==> src/rtl/phase_ctrl.sv <==
// Run/halt/single-step controller for the TMS9900 four-phase clock: active-low phi1..phi4,
// one phase per clk12, starts/stops/holds only at cycle boundaries. Single-step requires PHASE_CTRL_STEP_EN.
module phase_ctrl #(
  parameter int CW = 16
) (
  input  logic          clk12,
  input  logic          reset,
  input  logic          run,
  input  logic          step,
  input  logic          hold_req,
  output logic          phi1,
  output logic          phi2,
  output logic          phi3,
  output logic          phi4,
  output logic          hold_ack,
  output logic          running,
  output logic [CW-1:0] cycles
);

  typedef enum logic [1:0] {
    STOPPED = 2'd0,
    RUN     = 2'd1,
    STEP    = 2'd2,
    HOLD    = 2'd3
  } state_e;

  state_e          state_q, state_d;
  logic [1:0]      cnt_q, cnt_d;
  logic [CW-1:0]   cycles_q, cycles_d;
  logic [3:0]      phi_q, phi_d;
  logic            hold_ack_q, hold_ack_d;
  logic            running_q, running_d;
  logic            step_rise;

`ifdef PHASE_CTRL_STEP_EN
  logic step_q;

  always_ff @(posedge clk12 or posedge reset) begin
    if (reset) step_q <= 1'b0;
    else       step_q <= step;
  end

  assign step_rise = step & ~step_q;
`else
  logic unused_step;
  assign unused_step = step;
  assign step_rise   = 1'b0;
`endif

  // NOTE: every output of this block gets a default first, so no path leaves a variable unassigned (no latches).
  always_comb begin
    state_d  = state_q;
    cnt_d    = cnt_q;
    cycles_d = cycles_q;

    unique case (state_q)
      STOPPED: begin
        if (hold_req) begin
          state_d = HOLD;
        end else if (run) begin
          state_d = RUN;
          cnt_d   = 2'd0;
        end else if (step_rise) begin
          state_d = STEP;
          cnt_d   = 2'd0;
        end
      end
      RUN, STEP: begin
        // Inputs are only looked at once phi4 has completed.
        if (cnt_q != 2'd3) begin
          cnt_d = cnt_q + 2'd1;
        end else begin
          cycles_d = cycles_q + CW'(1);
          if (hold_req) begin
            state_d = HOLD;
          end else if (run) begin
            state_d = RUN;
            cnt_d   = 2'd0;
          end else begin
            state_d = STOPPED;
            cnt_d   = 2'd3;
          end
        end
      end
      HOLD: begin
        if (!hold_req) begin
          if (run) begin
            state_d = RUN;
            cnt_d   = 2'd0;
          end else begin
            state_d = STOPPED;
          end
        end
      end
      default: begin
        state_d = STOPPED;
        cnt_d   = 2'd3;
      end
    endcase

    // Outputs are decoded from the next state so they come straight out of flops.
    running_d  = (state_d == RUN) || (state_d == STEP);
    hold_ack_d = (state_d == HOLD);
    phi_d      = running_d ? ~(4'b0001 << cnt_d) : 4'hF;
  end

  // NOTE: sequential state uses non-blocking assignments so all flops update together on the edge.
  always_ff @(posedge clk12 or posedge reset) begin
    if (reset) begin
      state_q    <= STOPPED;
      cnt_q      <= 2'd3;
      cycles_q   <= '0;
      phi_q      <= 4'hF;
      hold_ack_q <= 1'b0;
      running_q  <= 1'b0;
    end else begin
      state_q    <= state_d;
      cnt_q      <= cnt_d;
      cycles_q   <= cycles_d;
      phi_q      <= phi_d;
      hold_ack_q <= hold_ack_d;
      running_q  <= running_d;
    end
  end

  assign phi1     = phi_q[0];
  assign phi2     = phi_q[1];
  assign phi3     = phi_q[2];
  assign phi4     = phi_q[3];
  assign hold_ack = hold_ack_q;
  assign running  = running_q;
  assign cycles   = cycles_q;

endmodule

==> config.mk <==
export PLATFORM = asap7
export DESIGN_NAME = phase_ctrl
export DESIGN_NICKNAME = d
export VERILOG_FILES = /design/src/rtl/phase_ctrl.sv
export SDC_FILE = /design/constraint.sdc
export NUM_CORES = 1
export LEC_CHECK = 0
export ABC_AREA = 1
export BUFFER_PORTS_ARGS = -buffer_cell BUFx2_ASAP7_75t_R
export CAP_MARGIN = 5
export CORE_AREA = 1 1 5.8 9.5
export CORNER = TC
export CTS_CLUSTER_SIZE = 30
export DETAILED_ROUTE_END_ITERATION = 6
export DIE_AREA = 0 0 6.8 10.5
export HOLD_SLACK_MARGIN = 2.0
export PLACE_DENSITY_LB_ADDON = 0.3
export SYNTH_ARGS = -nofsm -noshare
export SYNTH_HDL_FRONTEND = slang
export SYNTH_SLANG_ARGS = --single-unit
==> constraint.sdc <==
# times in ps, capacitances in fF
create_clock -name clk12 -period 290 [get_ports clk12]
set_input_delay 87 -clock clk12 [delete_from_list [all_inputs] [get_ports clk12]]
set_output_delay 87 -clock clk12 [all_outputs]
set_load 1 [all_outputs]
# Yosys cells after proc, flatten, opt, wreduce, memory -nomap -nowiden
# Cells that the tools add are included.
classes:
  reduce_logical: 5
  muxes: 14
  bitwise_logic: 2
  addsub: 2
  n_eq_ne: 7
  n_shift: 1
op_table:
  columns: ["operator", "n"]
  rows:
  - ["2-bit two-way mux", 10]
  - ["16-bit by 1-bit adder with 16-bit output, second input constant", 1]
  - ["2-bit == test, second input constant", 4]
  - ["2-bit case mux with 3 select lines", 1]
  - ["2-bit by 1-bit == test with 1-bit output, second input constant", 2]
  - ["4-bit two-way mux", 1]
  - ["4-bit inverter", 1]
  - ["2-bit case mux with 2 select lines", 1]
  - ["2-bit OR reduction", 2]
  - ["1-bit by 2-bit << shifter with 4-bit output, first input constant", 1]
  - ["2-bit by 1-bit adder with 2-bit output, second input constant", 1]
  - ["2-bit zero test", 1]
  - ["2-bit inequality test, second input constant", 1]
  - ["2-bit AND reduction", 1]
  - ["1-bit logical OR", 1]
  - ["1-bit two-way mux", 1]
  - ["1-bit inverter", 1]
word_totals:
  word_cells: 37
  reg_bits: 26
  input_bits: 5

# Logic depth before layout (Yosys ltp)
# Gate-level depths: netlist of the first run.
depth:
  word_depth: 7
  mapped_depth: 7
  ltp_nobuf: 7

# Worst setup path before layout of the first run
# No wires, ideal clock.
synth_timing:
  kind: "register to register"
  start: "reg cnt_q[0]"
  end: "reg cycles_q[9] (netlist: cycles[9])"
  path_buffers: 0
  slack_ps: 38.7
  setup_ps: 19.0
  arrival_ps: 232.3
  stages_incl_launch_ff: 7
  path_cell_list: "DFFASRHQNx1 > NOR2x1 > INVx2 > NOR2x2 > NAND2x2 > NOR2x2 > XOR2x2"
synth_via:
  elab_chain_len: 3
synth_lines:
  columns: ["item", "line", "source"]
  rows:
  - ["start, declared", "28", "logic [1:0] cnt_q, cnt_d;"]
  - ["start signal, assigned", "118", "cnt_q <= cnt_d;"]
  - ["2-bit inequality test", "70", "if (cnt_q != 2'd3) begin"]
  - ["1-bit inverter (no line)", null, null]
  - ["2-bit AND reduction (no line)", null, null]
  - ["end signal, assigned", "119", "cycles_q <= cycles_d;"]
  - ["end, declared", "29", "logic [CW-1:0] cycles_q, cycles_d;"]
# Every way passes these cells.
# A chain may end at the register's enable or synchronous reset.

# Worst setup path in the final report of the first run
layout_timing:
  start: "reg cycles_q[9] (netlist: cycles[9])"
  end: "out cycles[9]"
layout_lines:
  columns: ["item", "line", "source"]
  rows:
  - ["end, declared", "17", "output logic [CW-1:0] cycles"]
# No word-level cell between the ends.

==> results.toml, run 1 <==
[grt]
grt_max_degree = 16
number_of_global_route_vias_before_repair = 1322
gr-usage-all-layers_pct = 5.98
grt_remaining_overflow = 0
first_pass_grt_wire_length_um = 540

[timing]
grt_setup_unrepaired = "false"
final-max-slew-violation-count = 0
slew_headroom_pct = 53.4
max_freq_mhz = 3680
layout_min_cycle_time_ps = 272
sum_of_negative_setup_slack_ps = 0
finalSetupViolations = 0
min_period_over_period_pct = 93.7
timing_worst_slew_pin_value_ps = 149
final_hold_viol_count = 0
timing.clock.skew_ps = 4.96

[finish]
layout-drive-gt1-share_pct = 26.8
flow.area_growth_from_synthesis_pct = 25.3
nets = 211
finalNonFillerCells = 267
fin_area_um2 = 26.0
end_of_flow_core_utilization_pct = 65.4
n_antenna_cell = 0

[logic_synthesis]
synth.lib_cells_used.distinct = 23
synthCells = 149
cell_types_with_the_largest_area_share_after_synthesis = "DFFASRHQNx1_ASAP7_75t_R 47%, INVx1_ASAP7_75t_R 7.8%, NAND2x1_ASAP7_75t_R 7.6%"
synthesis.area_um2 = 20.8
dominantRegCellSynth = "DFFASRHQNx1_ASAP7_75t_R"
syn-mean-instance-area_um2 = 0.139
ys_seq_elements = 26
synthArstFlopShare_pct = 100
synth-warning-count = 1
post-synth-top-count-cell = "INVx1_ASAP7_75t_R"
synth.cells.most_frequent = "37 x INVx1_ASAP7_75t_R, 26 x DFFASRHQNx1_ASAP7_75t_R, 18 x NAND2x1_ASAP7_75t_R, 18 x NOR2x1_ASAP7_75t_R, 7 x XOR2x2_ASAP7_75t_R"
yosysTopAreaCellShare_pct = 47.5
sequential_element_share_of_the_synthesized_area_pct = 47.5
synth_area_leader_cell = "DFFASRHQNx1_ASAP7_75t_R"

[placement]
standard_cell_area_after_detailed_placement_um2 = 25.7
routabilityCongestion = 0.532
half_perimeter_wire_length_of_the_detailed_placement_result_um = 262
place.port_buffers = 25
numPlacedInstances = 263

[floorplan]
ioPinCount = 27
die_w_um = 6.80
die-height_um = 10.5
die_area_um2 = 71.4
floorplan.core_area_um2 = 39.8
placementRows = 31
initial_core_util_pct = 52.2

[min_path]
hp-class = "input pin to flop"

[routing]
drt.antenna.violating_nets = 0
routed_wirelength_normalized_by_instance_count_um = 1.16
initialDrtViolationCount = 7
dr.pass1.iters = 2
vias = 1253
via_per_instance_ratio = 4.69
finalWirelength_um = 310
count_of_unresolved_drc_violations_after_routing = 0

[worst_setup_path]
worstSetupStartpointType = "flop"
worst-setup-path-type = "flop to output pin"
critical_path_peak_fanout = 5
delay_heaviest_family_cp = "flip-flops"
slowest_stage = "DFFASRHQNx1_ASAP7_75t_R"
cp.buffers_inverters = 2
cp_data_required_time_ps = 203
cp_data_arrival_time_ps = 185
critPathMaxStageDelay_ps = 72
cp-end-kind = "output pin"
path_cells = "INVx1 -> BUFx2"

[power_and_ir_drop]
power.net_switching_w = 0.000153
switching_share_pct = 41.5
relative_contribution_of_sequential_cells_to_total_power_pct = 40.5
worst_ir_drop_vdd_mv = 6.10
clock_power_share_pct = 12.1
pwr_density_cell_mw_per_mm2 = 14200
post-layout-total-power_w = 0.000369
static-leakage-power_nw = 16.4
pwr-share-comb_pct = 47.5
internal-power_w = 0.000216

[cts]
clock_buffer_count_from_cts = 3
postCtsHoldBufs = 0
cts_sinks = 26
clockRootBuffer = "BUFx2_ASAP7_75t_R"
clock_latency_ps = 51
cts_tree = "done"
max_root_sink_buffers = 2
clkSlewWorstSetupHoldPaths_ps = 45
cts.repair.resized = 0
post_cts.repair.setup_buffers = 0
cts_max_level = 1

[status]
status = "completed"

[job]
drv.max_cap_violation_count = 0
-- layer usage --
metal  wire length (µm)  track usage, %  vias to the layer above  share of wire [%]
M6                    0               0                        0                  0
M1                    -               -                      513                  -
M4                   22            2.42                       17                7.1
M7                    0               0                        -                  0
M5                   13            2.42                        0                4.2
M2                   99            10.6                      676                 32
M3                  175            13.4                       47                 56
-- power groups by stage --
stage,clock (W),combinational [W],sequential (W)
floorplan,0,0.000135,0.000154
global placement,0,0.000173,0.000152
detailed placement,0,0.000176,0.000154
CTS,0.0000453,0.000177,0.000150
global route,0.0000482,0.000185,0.000151
finish,0.0000446,0.000175,0.000149
-- worst paths after layout --
path | startpoint | endpoint | slack (ps) | cells after the start
max | cycles[9] | cycles[9] | 18 | 2
min | run | running | 60 | 3
max reg2reg | cycles[4] | cycles[9] | 25 | 6
min reg2reg | cycles[13] | cycles[13] | 62 | 1
max in group asynchronous | reset | cycles[12] | 146 | 3
min in group asynchronous | reset | cycles[2] | 63 | 2
-- worst register-to-register path: cells and delay by family, from the launching register on --
family | cells | stage delay, ps
XOR/XNOR | 1 | 36
AND/OR/NAND/NOR | 5 | 137
flip-flops | 1 | 81
-- area by class of cell --
cell class                 instances  area [µm²]
multi-input combinational         80        8.89
tie                               26        1.14
clock inverter                     1      0.0729
timing repair buffer              28        2.14
sequential                        26        9.86
fill                             219        13.8
tap                               62        1.81
clock buffer                       3       0.219
inverter                          41        1.88
-- flip-flops by register name, indices dropped and copies added (netlist names) --
signal	cells
cycles	16
hold_ack	1
phi_q	4
cnt_q	2
running	1
state_q	2
-- logic make-up after synthesis --
kind of cell	synth area share [%]
xor+xnor	7.94
other cells	0.211
flops	47.5
buf+inv	9.48
compound gates	8.15
simple gates	26.8
-- metrics by stage --
step	hold WS, ps	setup WS [ps]
6_report	60.2	18.1
5_1_grt	57.6	8.75
4_1_cts	58.5	15.8
3_5_place_dp	64.6	28.8
3_3_place_gp	62.6	31.5
2_1_floorplan	60.6	38.7
-- layout by cell type (no fill, tap or decap) --
| master | n |
|---|---|
| AND3x1_ASAP7_75t_R | 2 |
| AND2x2_ASAP7_75t_R | 2 |
| INVx1_ASAP7_75t_R | 37 |
| INVx2_ASAP7_75t_R | 3 |
| BUFx6f_ASAP7_75t_R | 1 |
| INVx3_ASAP7_75t_R | 1 |
| XOR2x1_ASAP7_75t_R | 2 |
| BUFx2_ASAP7_75t_R | 28 |
| NOR2x1_ASAP7_75t_R | 18 |
| BUFx3_ASAP7_75t_R | 2 |
| TIEHIx1_ASAP7_75t_R | 26 |
| AOI21x1_ASAP7_75t_R | 4 |
| INVx4_ASAP7_75t_R | 1 |
| AO21x1_ASAP7_75t_R | 4 |
| OA21x2_ASAP7_75t_R | 4 |
| XOR2x2_ASAP7_75t_R | 7 |
| XNOR2x1_ASAP7_75t_R | 1 |
| NOR2x2_ASAP7_75t_R | 3 |
| NAND3x1_ASAP7_75t_R | 4 |
| NAND2x2_ASAP7_75t_R | 2 |
| DFFASRHQNx1_ASAP7_75t_R | 26 |
| NAND2x1_ASAP7_75t_R | 18 |
| NOR3x1_ASAP7_75t_R | 3 |
| OAI21x1_ASAP7_75t_R | 4 |
| OR3x1_ASAP7_75t_R | 1 |
| AND4x2_ASAP7_75t_R | 1 |
No activity file was read; power rests on OpenSTA's default activity.
==> inputs of run 2 (changes only) <==
--- a/config.mk
+++ b/config.mk
@@ -8,11 +8,13 @@
 export ABC_AREA = 1
 export BUFFER_PORTS_ARGS = -buffer_cell BUFx2_ASAP7_75t_R
 export CAP_MARGIN = 5
-export CORE_AREA = 1 1 5.8 9.5
+export CELL_PAD_IN_SITES_DETAIL_PLACEMENT = 0
+export CELL_PAD_IN_SITES_GLOBAL_PLACEMENT = 1
+export CORE_AREA = 1 1 6.5 10.7
 export CORNER = TC
 export CTS_CLUSTER_SIZE = 30
 export DETAILED_ROUTE_END_ITERATION = 6
-export DIE_AREA = 0 0 6.8 10.5
+export DIE_AREA = 0 0 7.5 11.7
 export HOLD_SLACK_MARGIN = 2.0
 export PLACE_DENSITY_LB_ADDON = 0.3
 export SYNTH_ARGS = -nofsm -noshare
==> constraint.sdc (replaced) <==
# times in ps, capacitances in fF
create_clock -name clk12 -period 310 [get_ports clk12]
set_input_delay 93 -clock clk12 [delete_from_list [all_inputs] [get_ports clk12]]
set_output_delay 93 -clock clk12 [all_outputs]
set_load 1 [all_outputs]
==> results.toml, run 2 (same netlist as run 1, synthesis figures left out) <==
[finish]
layout-drive-gt1-share_pct = 26.1
largest_reg_flops = 16
finalNonFillerCells = 273
layout_commonest_cell = "INVx1_ASAP7_75t_R"
flow.area_growth_from_synthesis_pct = 25.6
layout_common_cells = "37 x INVx1_ASAP7_75t_R, 28 x BUFx2_ASAP7_75t_R, 26 x DFFASRHQNx1_ASAP7_75t_R, 26 x TIEHIx1_ASAP7_75t_R"
n_antenna_cell = 0
nets = 209
fin_area_um2 = 26.1

[job]
drv.max_cap_violation_count = 0

[routing]
drt.antenna.violating_nets = 0
routed_wirelength_normalized_by_instance_count_um = 1.16
initialDrtViolationCount = 25
vias = 1250
dr.pass1.iters = 3
via_per_instance_ratio = 4.58
finalWirelength_um = 316
count_of_unresolved_drc_violations_after_routing = 0

[timing]
min_period_over_period_pct = 90.1
final-max-slew-violation-count = 0
finalSetupViolations = 0
layout_min_cycle_time_ps = 279
max_freq_mhz = 3580
sum_of_negative_setup_slack_ps = 0
grt_setup_unrepaired = "false"
final_hold_viol_count = 0
timing_worst_slew_pin_value_ps = 148
slew_headroom_pct = 53.7
timing.clock.skew_ps = 5.37

[power_and_ir_drop]
internal-power_w = 0.000197
power.net_switching_w = 0.000142
relative_contribution_of_sequential_cells_to_total_power_pct = 42.0
worst_ir_drop_vdd_mv = 5.98
pwr_density_cell_mw_per_mm2 = 13000
clock_power_share_pct = 12.4
pwr-share-comb_pct = 45.6
static-leakage-power_nw = 16.2
switching_share_pct = 41.8

[worst_setup_path]
delay_heaviest_family_cp = "flip-flops"
cp.buffers_inverters = 2
path_cells = "INVx1 -> BUFx2"
slowest_stage = "DFFASRHQNx1_ASAP7_75t_R"
worst-setup-path-type = "flop to output pin"
critPathMaxStageDelay_ps = 72
worstSetupStartpointType = "flop"
cp_data_arrival_time_ps = 186
timing.reg2reg.worst_path_depth = 6
worstSetupPathDepth = 2
cp-end-kind = "output pin"
critical_path_peak_fanout = 5
cp_data_required_time_ps = 217

[cts]
cts_tree = "done"
cts_max_level = 1
max_root_sink_buffers = 2
clock_latency_ps = 52
post_cts.repair.setup_buffers = 0
clockRootBuffer = "BUFx2_ASAP7_75t_R"
postCtsHoldBufs = 0
cts.repair.resized = 0
clock_buffer_count_from_cts = 3
clkSlewWorstSetupHoldPaths_ps = 45
cts_sinks = 26

[placement]
half_perimeter_wire_length_of_the_detailed_placement_result_um = 259
numPlacedInstances = 269
place.port_buffers = 25
routabilityCongestion = 0.511
standard_cell_area_after_detailed_placement_um2 = 25.8

[grt]
gr-usage-all-layers_pct = 4.82
first_pass_grt_wire_length_um = 561
number_of_global_route_vias_before_repair = 1284
grt_remaining_overflow = 0
grt_max_degree = 16

[floorplan]
initial_core_util_pct = 40.3
die_w_um = 7.50
floorplan.core_area_um2 = 51.5
placementRows = 35
die-height_um = 11.7
ioPinCount = 27
die_area_um2 = 87.8

[status]
status = "completed"

[min_path]
whs_path_depth = 1
hp-class = "flop to flop"
[run 2: cell count changes in the layout (fill, tap and decap cells not counted)]
cell and delta:
BUFx3_ASAP7_75t_R -2
[run 2: worst reg2reg max path, stage delays in order (launching register included)]
cell and delay [ps]:
DFFASRHQNx1_ASAP7_75t_R 87, NOR2x1_ASAP7_75t_R 22, INVx2_ASAP7_75t_R 20, NOR2x2_ASAP7_75t_R 30, NAND2x2_ASAP7_75t_R 43, NOR2x2_ASAP7_75t_R 26
XOR2x2_ASAP7_75t_R 37
[run 2: area by class of cell]
type | count | area [µm²]
clock inverter | 1 | 0.0729
multi-input combinational | 80 | 8.89
timing repair buffer | 26 | 1.97
tie | 26 | 1.14
inverter | 41 | 1.88
sequential | 26 | 9.86
tap | 70 | 2.04
clock buffer | 3 | 0.219
fill | 279 | 25.5
[run 2: power by group through the flow]
| stage | Clock (W) | Combinational (W) | Sequential (W) |
|---|---|---|---|
| 3_5_place_dp | 0 | 0.000156 | 0.000146 |
| 5_1_grt | 0.0000453 | 0.000165 | 0.000145 |
| 4_1_cts | 0.0000435 | 0.000156 | 0.000143 |
| 6_report | 0.0000419 | 0.000154 | 0.000142 |
| 3_3_place_gp | 0 | 0.000154 | 0.000145 |
| 2_1_floorplan | 0 | 0.000126 | 0.000144 |
[run 2: per-stage QoR]
stage	util (%)	power, W	setup WS, ps	hold slack, ps
after floorplan	-	0.000270	58.7	60.6
after global placement	50.0	0.000299	42.8	62.5
after detailed placement	50.0	0.000302	39.7	64.1
after CTS	50.6	0.000342	28.5	61.8
after global routing	50.6	0.000355	17.8	64.5
final	50.6	0.000339	30.6	60.4
[run 2: per-layer routing]
metal / routed length (µm) / GRT usage [%]
M4: 19 / 1.53
M7: 0 / 0
M6: 0 / 0
M3: 178 / 11.2
M2: 105 / 8.68
M5: 13 / 1.87
[run 2: path summary, 6_finish.rpt]
path	start	endpoint	slack, ps
max	cycles[9]	cycles[9]	31
min	cycles[13]	cycles[13]	60
min in group asynchronous	reset	cycles[2]	68
max in group asynchronous	reset	cycles[12]	160
max reg2reg	cnt_q[0]	cycles[9]	33
min reg2reg	cycles[13]	cycles[13]	60
==> inputs of run 3 (changes only) <==
--- a/config.mk
+++ b/config.mk
@@ -10,12 +10,12 @@
 export CAP_MARGIN = 5
 export CELL_PAD_IN_SITES_DETAIL_PLACEMENT = 0
 export CELL_PAD_IN_SITES_GLOBAL_PLACEMENT = 1
-export CORE_AREA = 1 1 6.5 10.7
+export CORE_AREA = 1 1 11 7.2
 export CORNER = TC
 export CTS_CLUSTER_SIZE = 30
 export DETAILED_ROUTE_END_ITERATION = 6
-export DIE_AREA = 0 0 7.5 11.7
-export HOLD_SLACK_MARGIN = 2.0
+export DIE_AREA = 0 0 12 8.2
+export HOLD_SLACK_MARGIN = 8.0
 export PLACE_DENSITY_LB_ADDON = 0.3
 export SYNTH_ARGS = -nofsm -noshare
 export SYNTH_HDL_FRONTEND = slang
==> results.toml, run 3 (same netlist as run 1, synthesis figures left out) <==
[worst_setup_path]
timing.critical_path.to = "cycles[9]"
critical_path_peak_fanout = 5
timing.reg2reg.worst_path_depth = 5
worstSetupStartpointType = "flop"
worst-setup-path-type = "flop to output pin"
startpoint = "cycles[9]"
worst_r2r_startpoint = "state_q[1]"
cp-end-kind = "output pin"
r2r_setup_slack_ps = 40
cp_data_arrival_time_ps = 181
critical_path.reg2reg.endpoint = "cycles[9]"
cp_data_required_time_ps = 217

[floorplan]
placementRows = 22
die_area_um2 = 98.4
die_w_um = 12
floorplan.core_area_um2 = 59.0
initial_core_util_pct = 35.2
ioPinCount = 27
die-height_um = 8.20

[cts]
clock_buffer_count_from_cts = 3
max_root_sink_buffers = 2
cts_tree = "done"
cts.repair.resized = 0
cts_max_level = 1
clockRootBuffer = "BUFx2_ASAP7_75t_R"
post_cts.repair.setup_buffers = 0
clock_latency_ps = 49
postCtsHoldBufs = 0
clkSlewWorstSetupHoldPaths_ps = 41
cts_sinks = 26

[timing]
layout_min_cycle_time_ps = 274
min_period_over_period_pct = 88.4
final-max-slew-violation-count = 0
final_hold_viol_count = 0
max_freq_mhz = 3650
grt_setup_unrepaired = "false"
timing.clock.skew_ps = 4.69
sum_of_negative_setup_slack_ps = 0
slew_headroom_pct = 57.2
finalSetupViolations = 0
timing_worst_slew_pin_value_ps = 137

[finish]
end_of_flow_core_utilization_pct = 42.8
flow.area_growth_from_synthesis_pct = 21.7
layout_common_cells = "37 x INVx1_ASAP7_75t_R, 28 x BUFx2_ASAP7_75t_R, 26 x DFFASRHQNx1_ASAP7_75t_R, 26 x TIEHIx1_ASAP7_75t_R"
n_antenna_cell = 0
fin_area_um2 = 25.3
largest_reg_flops = 16
finalNonFillerCells = 247
area_of_the_multi_input_gates_um2 = 8.89
seq_area_um2 = 9.86
nets = 210
fillCellCount = 338
layout_commonest_cell = "INVx1_ASAP7_75t_R"
layout-drive-gt1-share_pct = 26.1

[power_and_ir_drop]
static-leakage-power_nw = 16.1
post-layout-total-power_w = 0.000337
worst_ir_drop_vdd_mv = 3.43
pwr_density_cell_mw_per_mm2 = 13400

[routing]
initialDrtViolationCount = 21
count_of_unresolved_drc_violations_after_routing = 0
finalWirelength_um = 311
routed_wirelength_normalized_by_instance_count_um = 1.26
via_per_instance_ratio = 5.11
wirelength_m2_um = 156
drt.antenna.violating_nets = 0
vias = 1262
dr.pass1.iters = 2
max_used_layer = "M5"
m4_wirelength_um = 17
m3_wirelength_um = 125

[placement]
standard_cell_area_after_detailed_placement_um2 = 25.0
numPlacedInstances = 244
place.port_buffers = 25
routabilityCongestion = 0.497
half_perimeter_wire_length_of_the_detailed_placement_result_um = 258

[grt]
first_pass_grt_wire_length_um = 536
grt_max_degree = 15
number_of_global_route_vias_before_repair = 1154
grt_remaining_overflow = 0
gr-usage-all-layers_pct = 4.16

[job]
drv.max_cap_violation_count = 0

[min_path]
hp-class = "flop to flop"

[status]
status = "completed"
[run 3: changes by cell type in the layout (fill, tap and decap cells not counted)]
cell	delta
BUFx3_ASAP7_75t_R	+2
INVx3_ASAP7_75t_R	-1
BUFx6f_ASAP7_75t_R	-1
[run 3: worst min path at each step]
stage | start | end | cells past startpoint
CTS | cycles[13] | cycles[13] | 1
global placement | cycles[13] | cycles[13] | 1
floorplan | cycles[13] | cycles[13] | 1
global route | cycles[13] | cycles[13] | 1
detailed placement | cycles[13] | cycles[13] | 1
finish | cycles[13] | cycles[13] | 1
[run 3: layout make-up]
type	instances	area share, %
Multi-Input combinational cell	80	35.2
Tie cell	26	4.50
Clock buffer	3	0.866
Sequential cell	26	39.0
Timing Repair Buffer	27	7.91
Tap cell	44	5.08
Inverter	41	7.44
[run 3: report_power, final]
group	total (W)	switching (W)	internal, W
Clock	0.0000377	0.0000275	0.0000102
Sequential	0.000140	0.0000216	0.000119
Combinational	0.000159	0.0000904	0.0000689
Total	0.000337	0.000140	0.000198
[run 3: stage by stage]
step                      hold slack [ps]  worst slack, ps
after floorplan                      60.6             58.7
after global placement               63.3             46.1
after detailed placement             63.6             46.6
after CTS                            61.4             32.6
after global routing                 64.8             26.6
final                                60.2             35.9
[run 3: critical path: stages, from the launching register on]
cell and delay, ps:
DFFASRHQNx1_ASAP7_75t_R 72, INVx1_ASAP7_75t_R 32, BUFx2_ASAP7_75t_R 28
[run 3: per-layer routing]
layer	GRT usage (%)	vias up
M2	11.1	692
M4	1.39	17
M3	6.66	43
M7	0	-
M6	0	0
M1	-	510
M5	1.38	0
